[config.mk]
export PLATFORM = asap7
export DESIGN_NAME = button_control
export DESIGN_NICKNAME = d
export VERILOG_FILES = /design/src/rtl/button_control_pkg.sv /design/src/rtl/button_control_debounce_cell.sv /design/src/rtl/button_control.sv
export SDC_FILE = /design/constraint.sdc
export NUM_CORES = 1
export LEC_CHECK = 0
export ABC_AREA = 1
export BUFFER_PORTS_ARGS = -buffer_cell BUFx2_ASAP7_75t_R
export CORE_MARGIN = 2.5
export CORE_UTILIZATION = 44
export CORNER = BC
export CTS_BUF_LIST = BUFx8_ASAP7_75t_R BUFx16f_ASAP7_75t_R
export DETAILED_ROUTE_END_ITERATION = 8
export GPL_ROUTABILITY_DRIVEN = 0
export PLACE_DENSITY = 0.66
export SLEW_MARGIN = 30
export SYNTH_ARGS = -nofsm -noshare
export SYNTH_HDL_FRONTEND = slang
export SYNTH_SLANG_ARGS = --single-unit
[constraint.sdc]
# times in ps, capacitances in fF
create_clock -name slow_clock -period 260 [get_ports slow_clock]
set_clock_uncertainty 20 [all_clocks]
set_input_delay 78 -clock slow_clock [delete_from_list [all_inputs] [get_ports slow_clock]]
set_output_delay 78 -clock slow_clock [all_outputs]
set_load 3 [all_outputs]
[src/rtl/button_control_pkg.sv]
// Shared constants and the mode-FSM state encoding for the button controller.
package button_control_pkg;

    localparam int unsigned NUM_LEDS             = 6;
    localparam int unsigned NUM_INPUTS           = NUM_LEDS + 1;
    localparam int unsigned DEBOUNCE_CNT_DEFAULT = 3;
    localparam int unsigned HOLD_CNT_DEFAULT     = 10;
    localparam int unsigned DEB_CNT_W            = 4;
    localparam int unsigned HOLD_W               = 8;

    typedef enum logic [1:0] {
        MODE_IDLE         = 2'd0,
        MODE_PRESSED      = 2'd1,
        MODE_WAIT_RELEASE = 2'd2
    } mode_state_e;

endpackage

[src/rtl/button_control_debounce_cell.sv]
// Two-flop synchronizer followed by a consecutive-sample debouncer for one raw input.
module debounce_cell
    import button_control_pkg::*;
#(
    parameter int unsigned DEBOUNCE_CNT = DEBOUNCE_CNT_DEFAULT
) (
    input  logic slow_clock,
    input  logic reset,
    input  logic raw,
    output logic level,
    output logic rise,
    output logic fall
);

    localparam logic [DEB_CNT_W-1:0] CNT_LAST = DEB_CNT_W'(DEBOUNCE_CNT - 1);

    logic                 sync1_q;
    logic                 sync2_q;
    logic                 level_q;
    logic                 rise_q;
    logic                 fall_q;
    logic [DEB_CNT_W-1:0] cnt_q;

    // Synchronize, count differing samples, accept the new level after DEBOUNCE_CNT in a row.
    always_ff @(posedge slow_clock or negedge reset) begin
        if (!reset) begin
            sync1_q <= 1'b0;
            sync2_q <= 1'b0;
            level_q <= 1'b0;
            rise_q  <= 1'b0;
            fall_q  <= 1'b0;
            cnt_q   <= '0;
        end else begin
            sync1_q <= raw;
            sync2_q <= sync1_q;
            rise_q  <= 1'b0;
            fall_q  <= 1'b0;
            if (sync2_q != level_q) begin
                if (cnt_q == CNT_LAST) begin
                    level_q <= sync2_q;
                    cnt_q   <= '0;
                    rise_q  <= sync2_q;
                    fall_q  <= ~sync2_q;
                end else begin
                    cnt_q <= cnt_q + DEB_CNT_W'(1);
                end
            end else begin
                cnt_q <= '0;
            end
        end
    end

    assign level = level_q;
    assign rise  = rise_q;
    assign fall  = fall_q;

endmodule

[src/rtl/button_control.sv]
// LED-select toggling and maintenance-mode control driven by debounced push buttons.
module button_control
    import button_control_pkg::*;
#(
    parameter int unsigned DEBOUNCE_CNT = DEBOUNCE_CNT_DEFAULT,
    parameter int unsigned HOLD_CNT     = HOLD_CNT_DEFAULT
) (
    input  logic                slow_clock,
    input  logic                reset,
    input  logic [NUM_LEDS-1:0] btn_raw,
    input  logic                mode_raw,
    output logic [NUM_LEDS-1:0] led_enable,
    output logic                mtne_mode,
    output logic                cfg_changed
);

    // The rise-registration cycle and the IDLE->PRESSED edge are the first two
    // high cycles, so the long press fires when hold_q has counted HOLD_CNT-2.
    localparam logic [HOLD_W-1:0] HOLD_LONG = HOLD_W'(HOLD_CNT - 2);
    localparam logic [HOLD_W-1:0] HOLD_SAT  = HOLD_W'(HOLD_CNT);

    logic [NUM_INPUTS-1:0] raw_all;
    logic [NUM_INPUTS-1:0] level;
    logic [NUM_INPUTS-1:0] rise;
    logic [NUM_INPUTS-1:0] fall;

    logic [NUM_LEDS-1:0] btn_rise;
    logic                mode_level;
    logic                mode_rise;
    logic                mode_fall;
    logic                unused_levels;

    mode_state_e         state_q;
    logic [HOLD_W-1:0]   hold_q;
    logic [NUM_LEDS-1:0] led_q;
    logic                mtne_q;
    logic [NUM_LEDS-1:0] led_prev_q;
    logic                mtne_prev_q;
    logic                cfg_q;

    assign raw_all = {mode_raw, btn_raw};

    for (genvar g = 0; g < NUM_INPUTS; g++) begin : g_deb
        debounce_cell #(
            .DEBOUNCE_CNT(DEBOUNCE_CNT)
        ) u_cell (
            .slow_clock(slow_clock),
            .reset     (reset),
            .raw       (raw_all[g]),
            .level     (level[g]),
            .rise      (rise[g]),
            .fall      (fall[g])
        );
    end

    assign btn_rise      = rise[NUM_LEDS-1:0];
    assign mode_level    = level[NUM_LEDS];
    assign mode_rise     = rise[NUM_LEDS];
    assign mode_fall     = fall[NUM_LEDS];
    assign unused_levels = ^{level[NUM_LEDS-1:0], fall[NUM_LEDS-1:0]};

    // Mode FSM plus LED toggling; a short-press clear overrides same-edge toggles.
    always_ff @(posedge slow_clock or negedge reset) begin
        if (!reset) begin
            state_q <= MODE_IDLE;
            hold_q  <= '0;
            led_q   <= '0;
            mtne_q  <= 1'b0;
        end else begin
            if (!mtne_q) begin
                led_q <= led_q ^ btn_rise;
            end
            case (state_q)
                MODE_IDLE: begin
                    if (mode_rise) begin
                        state_q <= MODE_PRESSED;
                        hold_q  <= '0;
                    end
                end
                MODE_PRESSED: begin
                    if (mode_fall) begin
                        state_q <= MODE_IDLE;
                        if ((hold_q < HOLD_SAT) && !mtne_q) begin
                            led_q <= '0;
                        end
                    end else if (mode_level) begin
                        if (hold_q != HOLD_SAT) begin
                            hold_q <= hold_q + HOLD_W'(1);
                        end
                        if (hold_q == HOLD_LONG) begin
                            state_q <= MODE_WAIT_RELEASE;
                            mtne_q  <= ~mtne_q;
                        end
                    end
                end
                MODE_WAIT_RELEASE: begin
                    if (mode_fall) begin
                        state_q <= MODE_IDLE;
                    end
                end
                default: begin
                    state_q <= MODE_IDLE;
                end
            endcase
        end
    end

    // One-cycle pulse on the edge after any change of the configuration outputs.
    always_ff @(posedge slow_clock or negedge reset) begin
        if (!reset) begin
            led_prev_q  <= '0;
            mtne_prev_q <= 1'b0;
            cfg_q       <= 1'b0;
        end else begin
            led_prev_q  <= led_q;
            mtne_prev_q <= mtne_q;
            cfg_q       <= (led_q != led_prev_q) || (mtne_q != mtne_prev_q);
        end
    end

    assign led_enable  = led_q;
    assign mtne_mode   = mtne_q;
    assign cfg_changed = cfg_q;

endmodule

==> summary.txt, run 1 <==
R2R setup slack = 29 ps
Buffers on Ports = 16
# diodes = 0
gr ovfl total = 0
launch point of the worst hold path = g_deb[3].u_cell.sync1_q
min Tclk post-route = 231 ps
Worst path max stage delay = 59 ps
Least-Margin Pin Slew = 97.4 ps
Syn Area/Cell = 0.159 um^2
Initial Util = 45.3%
maxcap violations = 0
final setup violation count = 0
clock tree buffer depth = 2
crit path buf inv count = 2
Fillers = 648
synthesis-to-layout area growth = 16.0%
Leak Pwr = 29.6 nW
Max Fclk = 4.33 GHz
row cnt = 41
hpwl dp = 579 um
Die Ht = 16.3 um
crit-path cells = INVx3 -> NOR2x2 -> OAI21x1 -> NAND2x2 -> INVx2 -> NAND2x2 -> NOR2x1 -> NOR2x1
Starting DRT DRC Count = 61
post-CTS setup buffers = 0
Final Max Tran Viols = 0
Placeable Area = 124 um^2
sequential share of the synthesized area = 55.2%
quantity of gates resized following cts = 0
cells after synthesis = 354
Reg2Reg Launch Point = state_q[1]
WL final = 786 um
Final Hold Fails = 0
mapped cell area = 56.3 um^2
relative slew slack = 69.6%
Hold Crit Class = register to register
non-filler cells, final = 549
global-route wire length before repair = 1350 um
number of global-route vias before repair = 3,029
critical path data required time = 267 ps
DR WL/cell = 1.43 um
Num CTS Buffers = 9
Startpoint Class = register
antenna-violating nets left = 0
CTS tree = done
final clock period utilization by the worst path = 88.8%
Worst-Skew Late Latency = 41 ps
hold-fix buffers at CTS = 0
clock-pin slew on the worst setup and hold paths = 13 ps
DR DRC count = 0
CP max-delay cell = DFFASRHQNx1
via/cell ratio = 5.70
Worst setup EP type = register
I/O Pins = 17
VDD IR-drop max = 11.2 mV
CP Class = register to register
most frequent cells in the layout = 82 x DFFASRHQNx1, 82 x TIEHIx1, 63 x INVx1, 31 x NOR2x1, 31 x AND3x1
dpl cells = 533
Distinct cells, synth = 27
final net count = 471
TritonRoute pass-1 iters = 4
Reg-to-Reg End = hold_q[7]
Pwr Density = 26,500 nW/um^2
hold path endpoint = g_deb[3].u_cell.sync2_q
Synth Register Bits = 82
H-tree depth = 3
WHS Path Cells = 1
largest net degree at the start of global routing = 53
share of cells above drive strength 1 = 21.0%
status = complete, no violations
critical path's top delay family = simple AND/OR/NAND/NOR gates
total power = 1.73 mW
vias = 3,128
Crit path arrival time = 238 ps
clock sink count = 82
RSZ-0062 raised after global routing = no
crit-path max FO = 13
setup total negative slack = 0 ps
Die X = 16.3 um
yosys warns = 1
Overall Global Routing Usage = 3.90%
die area = 266 um^2
Reg2Reg Depth = 8
root buffer cell = BUFx8
[per-stage QoR]
| stage | util, % | worst slack [ps] | instance area (um^2) | hold slack, ps |
|---|---|---|---|---|
| final | 52.6 | 29.1 | 65.4 | 10.3 |
| after global routing | 52.6 | 21.5 | 65.4 | 11.9 |
| after CTS | 52.6 | 29.7 | 65.4 | 10.9 |
| after detailed placement | 50.9 | 32.5 | 63.3 | 11.5 |
| after global placement | 50.9 | 36.1 | 63.3 | 11.0 |
| after floorplan | - | 57.2 | 59.9 | 10.8 |
[area by class of cell]
type / instances / area (um^2) / share of cell area, %
Tie cell: 82 / 3.59 / 5.49
Timing Repair Buffer: 19 / 1.49 / 2.28
Clock inverter: 7 / 0.525 / 0.803
Sequential cell: 82 / 31.1 / 47.6
Multi-Input combinational cell: 201 / 21.7 / 33.2
Inverter: 67 / 3.03 / 4.64
Tap cell: 82 / 2.39 / 3.66
Clock buffer: 9 / 1.57 / 2.41
[cells in the mapped netlist (all sizes together)]
master	n	share of area (%)
AO21	11	1.7
OA21	7	1.3
XNOR2	9	2.6
NAND3	3	1.1
DFFASRHQN	82	55
BUF	3	0.85
XOR2	19	5.4
AND3	31	4.8
AND4	12	2.2
OR4	2	0.36
AOI21	9	1.9
NOR2	34	5.6
INV	67	5.4
OR3	2	0.31
NOR3	2	0.57
OAI21	16	3.3
TIEHI	1	0.078
AND2	14	2.2
NAND2	30	5.3
[worst max path at each step]
stage	startpoint	slack, ps	depth (start not counted)	end
6_report	state_q[1]	29	8	hold_q[7]
4_1_cts	state_q[1]	30	8	hold_q[7]
2_1_floorplan	state_q[1]	57	9	hold_q[0]
3_3_place_gp	state_q[1]	36	8	hold_q[7]
5_1_grt	state_q[1]	21	8	hold_q[7]
3_5_place_dp	state_q[1]	33	8	hold_q[7]
[logic make-up after synthesis]
logic type             Yosys count  share of synthesized area, %
AND/OR/NAND/NOR                130                          22.4
flip-flops                      82                          55.2
buffers and inverters           70                          6.24
AO/OA/AOI/OAI                   43                          8.15
XOR/XNOR                        28                          7.97
other                            1                        0.0777
[layer usage]
| layer | vias to the layer above | wire, um | GRT usage, % |
|---|---|---|---|
| M5 | 0 | 24 | 1.65 |
| M2 | 1767 | 303 | 8.09 |
| M6 | 0 | 0 | 0 |
| M1 | 1236 | - | - |
| M3 | 102 | 389 | 7.49 |
| M7 | - | 0 | 0 |
| M4 | 23 | 69 | 1.95 |
[where the power goes]
part	internal, mW	switching, mW	total, mW
registers	0.556	0.131	0.687
clock network	0.170	0.180	0.350
logic	0.343	0.354	0.696
total	1.07	0.665	1.73
[flip-flops by register name, summed over array words and instances (netlist names)]
signal	cells
cfg_changed	1
g_deb.u_cell.cnt_q	28
g_deb.u_cell.fall	1
g_deb.u_cell.level	7
g_deb.u_cell.rise	7
g_deb.u_cell.sync1_q	7
g_deb.u_cell.sync2_q	7
hold_q	8
led_enable	6
led_prev_q	6
mtne_mode	1
mtne_prev_q	1
state_q	2
(Power assumes the default switching activity.)
==> run 2, diff against run 1 <==
REMOVE_ABC_BUFFERS = 1   (was default)
==> summary.txt, run 2 (synthesized netlist as in run 1, its figures left out) <==
die area = 266 um^2 (unchanged)
Starting DRT DRC Count = 101 (was 61)
clock-pin slew on the worst setup and hold paths = 13 ps (about the same)
Initial Util = 45.3% (unchanged)
clock tree buffer depth = 2 (unchanged)
number of global-route vias before repair = 3,089 (was 3,029)
final clock period utilization by the worst path = 88.6% (was 88.8%)
quantity of gates resized following cts = 0 (unchanged)
Die Ht = 16.3 um (unchanged)
Worst setup EP type = register (unchanged)
crit-path max FO = 13 (unchanged)
Clock Power Share = 20.4% (was 20.2%)
crit-path cells = INVx3 -> NOR2x2 -> OAI21x1 -> NAND2x2 -> INVx2 -> NAND2x2 -> NOR2x1 -> NOR2x1 (unchanged)
most frequent cells in the layout = 82 x DFFASRHQNx1, 82 x TIEHIx1, 65 x INVx1, 31 x NOR2x1, 31 x AND3x1 (was 82 x DFFASRHQNx1, 82 x TIEHIx1, 63 x INVx1, 31 x NOR2x1, 31 x AND3x1)
root buffer cell = BUFx8 (unchanged)
total power = 1.74 mW (was 1.73 mW)
share of cells above drive strength 1 = 20.6% (was 21.0%)
# diodes = 0 (unchanged)
Reg-to-Reg End = hold_q[7] (unchanged)
TritonRoute pass-1 iters = 3 (was 4)
Top reg by flops = g_deb.u_cell.cnt_q (unchanged)
Min Hold Slack = 8.05 ps (was 10.3 ps)
I/O Pins = 17 (unchanged)
RSZ-0062 raised after global routing = no (unchanged)
setup total negative slack = 0 ps (unchanged)
hpwl dp = 576 um (was 579 um)
CP max-delay cell = DFFASRHQNx1 (unchanged)
Sequential Power Share = 39.7% (was 39.6%)
Comb pwr share = 40.0% (was 40.2%)
vias = 3,138 (was 3,128)
CTS tree = done (unchanged)
synthesis-to-layout area growth = 16.1% (was 16.0%)
Max Fclk = 4.34 GHz (was 4.33 GHz)
Hold Crit Class = primary input to async pin (was register to register)
hold-fix buffers at CTS = 0 (unchanged)
Pwr Density = 26,600 nW/um^2 (was 26,500 nW/um^2)
Worst-Skew Late Latency = 41 ps (about the same)
Placed Area = 63.3 um^2 (unchanged)
Reg2Reg Depth = 8 (unchanged)
VDD IR-drop max = 11.5 mV (was 11.2 mV)
Buffers on Ports = 16 (unchanged)
largest net degree at the start of global routing = 54 (was 53)
relative slew slack = 69.7% (was 69.6%)
final net count = 471 (unchanged)
maxcap violations = 0 (unchanged)
min Tclk post-route = 230 ps (was 231 ps)
Top Registers = g_deb.u_cell.cnt_q x28, hold_q x8 (unchanged)
Worst path max stage delay = 59 ps (about the same)
Sw Ratio = 37.7% (was 38.4%)
clock sink count = 82 (unchanged)
DR DRC count = 0 (unchanged)
final setup violation count = 0 (unchanged)
Startpoint Class = register (unchanged)
Cell Int Power = 1.08 mW (was 1.07 mW)
Final Hold Fails = 0 (unchanged)
Num CTS Buffers = 9 (unchanged)
critical path data required time = 268 ps (was 267 ps)
Overall Global Routing Usage = 3.95% (was 3.90%)
Placeable Area = 124 um^2 (unchanged)
Crit path arrival time = 238 ps (about the same)
P_sw = 0.655 mW (was 0.665 mW)
Reg2Reg Launch Point = state_q[1] (unchanged)
status = complete, no violations (unchanged)
post-CTS setup buffers = 0 (unchanged)
via/cell ratio = 5.72 (was 5.70)
H-tree depth = 3 (unchanged)
Final Max Tran Viols = 0 (unchanged)
R2R setup slack = 30 ps (was 29 ps)
gr ovfl total = 0 (unchanged)
WL final = 790 um (was 786 um)
row cnt = 41 (unchanged)
DR WL/cell = 1.44 um (was 1.43 um)
Die X = 16.3 um (unchanged)
global-route wire length before repair = 1370 um (was 1350 um)
Leak Pwr = 29.7 nW (was 29.6 nW)
Least-Margin Pin Slew = 96.8 ps (was 97.4 ps)
antenna-violating nets left = 0 (unchanged)
max reg flops = 28 (unchanged)
CP Class = register to register (unchanged)
Final Cell Area = 65.4 um^2 (about the same)
fin util = 52.6% (about the same)
## run 2: cell count changes in the layout (fill, tap and decap cells not counted)
cell   delta
INVx1     +2
BUFx8     +1
INVx3     -3
## run 2: cell type report
type                    count  area (um^2)
repair buffers             19         1.49
inverters                  67         3.03
fillers                   648         58.9
clock buffers              10         1.75
tie cells                  82         3.59
well taps                  82         2.39
flip-flops and latches     82         31.1
clock inverters             6        0.394
multi-input cells         201         21.7
## run 2: power groups by stage
stage	registers (mW)	logic, mW	clock network [mW]
final	0.689	0.694	0.354
after global routing	0.698	0.731	0.376
after floorplan	0.683	0.618	0
after detailed placement	0.697	0.700	0
after CTS	0.690	0.701	0.360
after global placement	0.694	0.690	0
## run 2: worst max-delay path by stage
| stage | endpoint | depth (start not counted) | startpoint |
|---|---|---|---|
| after floorplan | hold_q[7] | 8 | state_q[1] |
| after global placement | hold_q[7] | 8 | state_q[1] |
| after detailed placement | hold_q[7] | 8 | state_q[1] |
| after CTS | hold_q[7] | 8 | state_q[1] |
| after global routing | hold_q[7] | 8 | state_q[1] |
| final | hold_q[7] | 8 | state_q[1] |
## run 2: metal layers
layer,wire [um],part of all wire [%],GRT usage (%)
M3,397,50,7.90
M2,305,39,7.86
M4,62,7.8,2.07
M6,0,0,0
M5,24,3.0,1.56
M7,0,0,0
## run 2: critical path, delay by kind of cell (launching register included)
family | cells | cell delay (ps)
simple gates | 5 | 92
flops | 1 | 59
buf+inv | 2 | 25
compound gates | 1 | 16
## run 2: stage by stage
stage               instances  setup WS (ps)
global placement          533           35.9
detailed placement        533           32.0
floorplan                 432           42.9
finish                    549           29.6
CTS                       549           30.9
global route              549           19.1
==> run 3, diff against run 2 <==
clock period = 220 ps   (was 260 ps; I/O delays follow)
==> summary.txt, run 3 (synthesized netlist as in run 1, its figures left out) <==
DR WL/cell = 1.36 um (was 1.44 um)
non-filler cells, final = 561 (was 549)
most frequent cells in the layout = 82 x DFFASRHQNx1, 82 x TIEHIx1, 65 x INVx1, 31 x NOR2x1, 31 x AND3x1 (unchanged)
relative slew slack = 80.0% (was 69.7%)
Final Hold Fails = 0 (unchanged)
synthesis-to-layout area growth = 18.1% (was 16.1%)
Hold Crit Class = primary input to register (was primary input to async pin)
Max Fclk = 4.77 GHz
total power = 2.10 mW (was 1.74 mW)
min Tclk post-route = 210 ps
TritonRoute pass-1 iters = 2 (was 3)
Starting DRT DRC Count = 70 (was 101)
Worst Setup SP = mtne_mode (was state_q[1])
Placeable Area = 124 um^2 (unchanged)
# diodes = 0 (unchanged)
pre-CTS setup slack = 8.22 ps (was 32.0 ps)
antenna-violating nets left = 0 (unchanged)
max reg flops = 28 (unchanged)
clock tree buffer depth = 2 (unchanged)
Overall Global Routing Usage = 3.80% (was 3.95%)
status = complete, no violations (unchanged)
hpwl dp = 586 um (was 576 um)
Die Ht = 16.3 um (unchanged)
Reg-to-Reg End = hold_q[2] (was hold_q[7])
Pwr Density = 31,600 nW/um^2 (was 26,600 nW/um^2)
Initial Util = 45.3% (unchanged)
largest net degree at the start of global routing = 38 (was 54)
I/O Pins = 17 (unchanged)
Least-Margin Pin Slew = 64.1 ps (was 96.8 ps)
H-tree depth = 3 (unchanged)
final setup violation count = 0 (unchanged)
Reg2Reg Depth = 9 (was 8)
crit-path max FO = 3 (was 13)
dpl cells = 541 (was 533)
Num CTS Buffers = 9 (unchanged)
RSZ-0062 raised after global routing = no (unchanged)
CTS tree = done (unchanged)
quantity of gates resized following cts = 0 (unchanged)
Min Hold Slack = 2.31 ps (was 8.05 ps)
WL final = 765 um (was 790 um)
CP Class = register to primary output (was register to register)
via/cell ratio = 5.63 (was 5.72)
Reg2Reg Launch Point = state_q[1] (unchanged)
maxcap violations = 0 (unchanged)
Crit path arrival time = 124 ps (was 238 ps)
Worst setup EP type = primary output (was register)
root buffer cell = BUFx8 (unchanged)
R2R setup slack = 12 ps (was 30 ps)
setup total negative slack = 0 ps (unchanged)
clock-pin slew on the worst setup and hold paths = 13 ps (about the same)
Placed Area = 64.0 um^2 (was 63.3 um^2)
worst setup margin = 10.2 ps (was 29.6 ps)
number of global-route vias before repair = 3,027 (was 3,089)
Top Registers = g_deb.u_cell.cnt_q x28, hold_q x8 (unchanged)
VDD IR-drop max = 12.8 mV (was 11.5 mV)
Final Cell Area = 66.5 um^2 (was 65.4 um^2)
global-route wire length before repair = 1330 um (was 1370 um)
die area = 266 um^2 (unchanged)
Worst-Skew Late Latency = 41 ps (about the same)
final net count = 484 (was 471)
fin util = 53.5% (was 52.6%)
Buffers on Ports = 16 (unchanged)
Die X = 16.3 um (unchanged)
final clock period utilization by the worst path = 95.4%
DR DRC count = 0 (unchanged)
Leak Pwr = 30.9 nW (was 29.7 nW)
vias = 3,158 (was 3,138)
Final Max Tran Viols = 0 (unchanged)
Startpoint Class = register (unchanged)
Top reg by flops = g_deb.u_cell.cnt_q (unchanged)
row cnt = 41 (unchanged)
critical path data required time = 134 ps (was 268 ps)
share of cells above drive strength 1 = 22.5% (was 20.6%)
clock sink count = 82 (unchanged)
Critical path destination = mtne_mode (was hold_q[7])
gr ovfl total = 0 (unchanged)
-- run 3: how the worst min path moves through the flow --
| stage | start | endpoint | cells after the start |
|---|---|---|---|
| finish | btn_raw[3] | g_deb[3].u_cell.sync1_q | 1 |
| global route | btn_raw[1] | g_deb[1].u_cell.sync1_q | 1 |
| floorplan | g_deb[0].u_cell.sync1_q | g_deb[0].u_cell.sync2_q | 1 |
| global placement | g_deb[3].u_cell.sync1_q | g_deb[3].u_cell.sync2_q | 1 |
| detailed placement | g_deb[3].u_cell.sync1_q | g_deb[3].u_cell.sync2_q | 1 |
| CTS | btn_raw[3] | g_deb[3].u_cell.sync1_q | 1 |
-- run 3: power breakdown --
| group | switching [mW] | total (mW) | internal (mW) |
|---|---|---|---|
| logic | 0.443 | 0.910 | 0.466 |
| clock network | 0.198 | 0.396 | 0.197 |
| registers | 0.141 | 0.798 | 0.657 |
-- run 3: layout make-up --
type | instances | area (um^2)
clock buffer | 9 | 1.57
sequential | 82 | 31.1
tie | 82 | 3.59
fill | 614 | 57.8
tap | 82 | 2.39
clock inverter | 6 | 0.423
multi-input combinational | 201 | 21.7
inverter | 67 | 3.03
timing repair buffer | 32 | 2.74
-- run 3: routing by layer --
layer	GRT usage (%)	vias up	wire, um
M7	0	-	0
M4	1.64	23	54
M1	-	1261	-
M5	1.83	0	26
M2	7.94	1790	301
M3	7.30	84	381
M6	0	0	0
-- run 3: worst max-delay path: stages (launching register included) --
cell         delay (ps)
DFFASRHQNx1          48
INVx1                15
BUFx2                20
-- run 3: what timing repair did --
item / 4_1_cts / 5_1_grt
hold buffers: 0 / 0
setup buffers: 0 / 5
setup endpoints to repair: 0 / 1
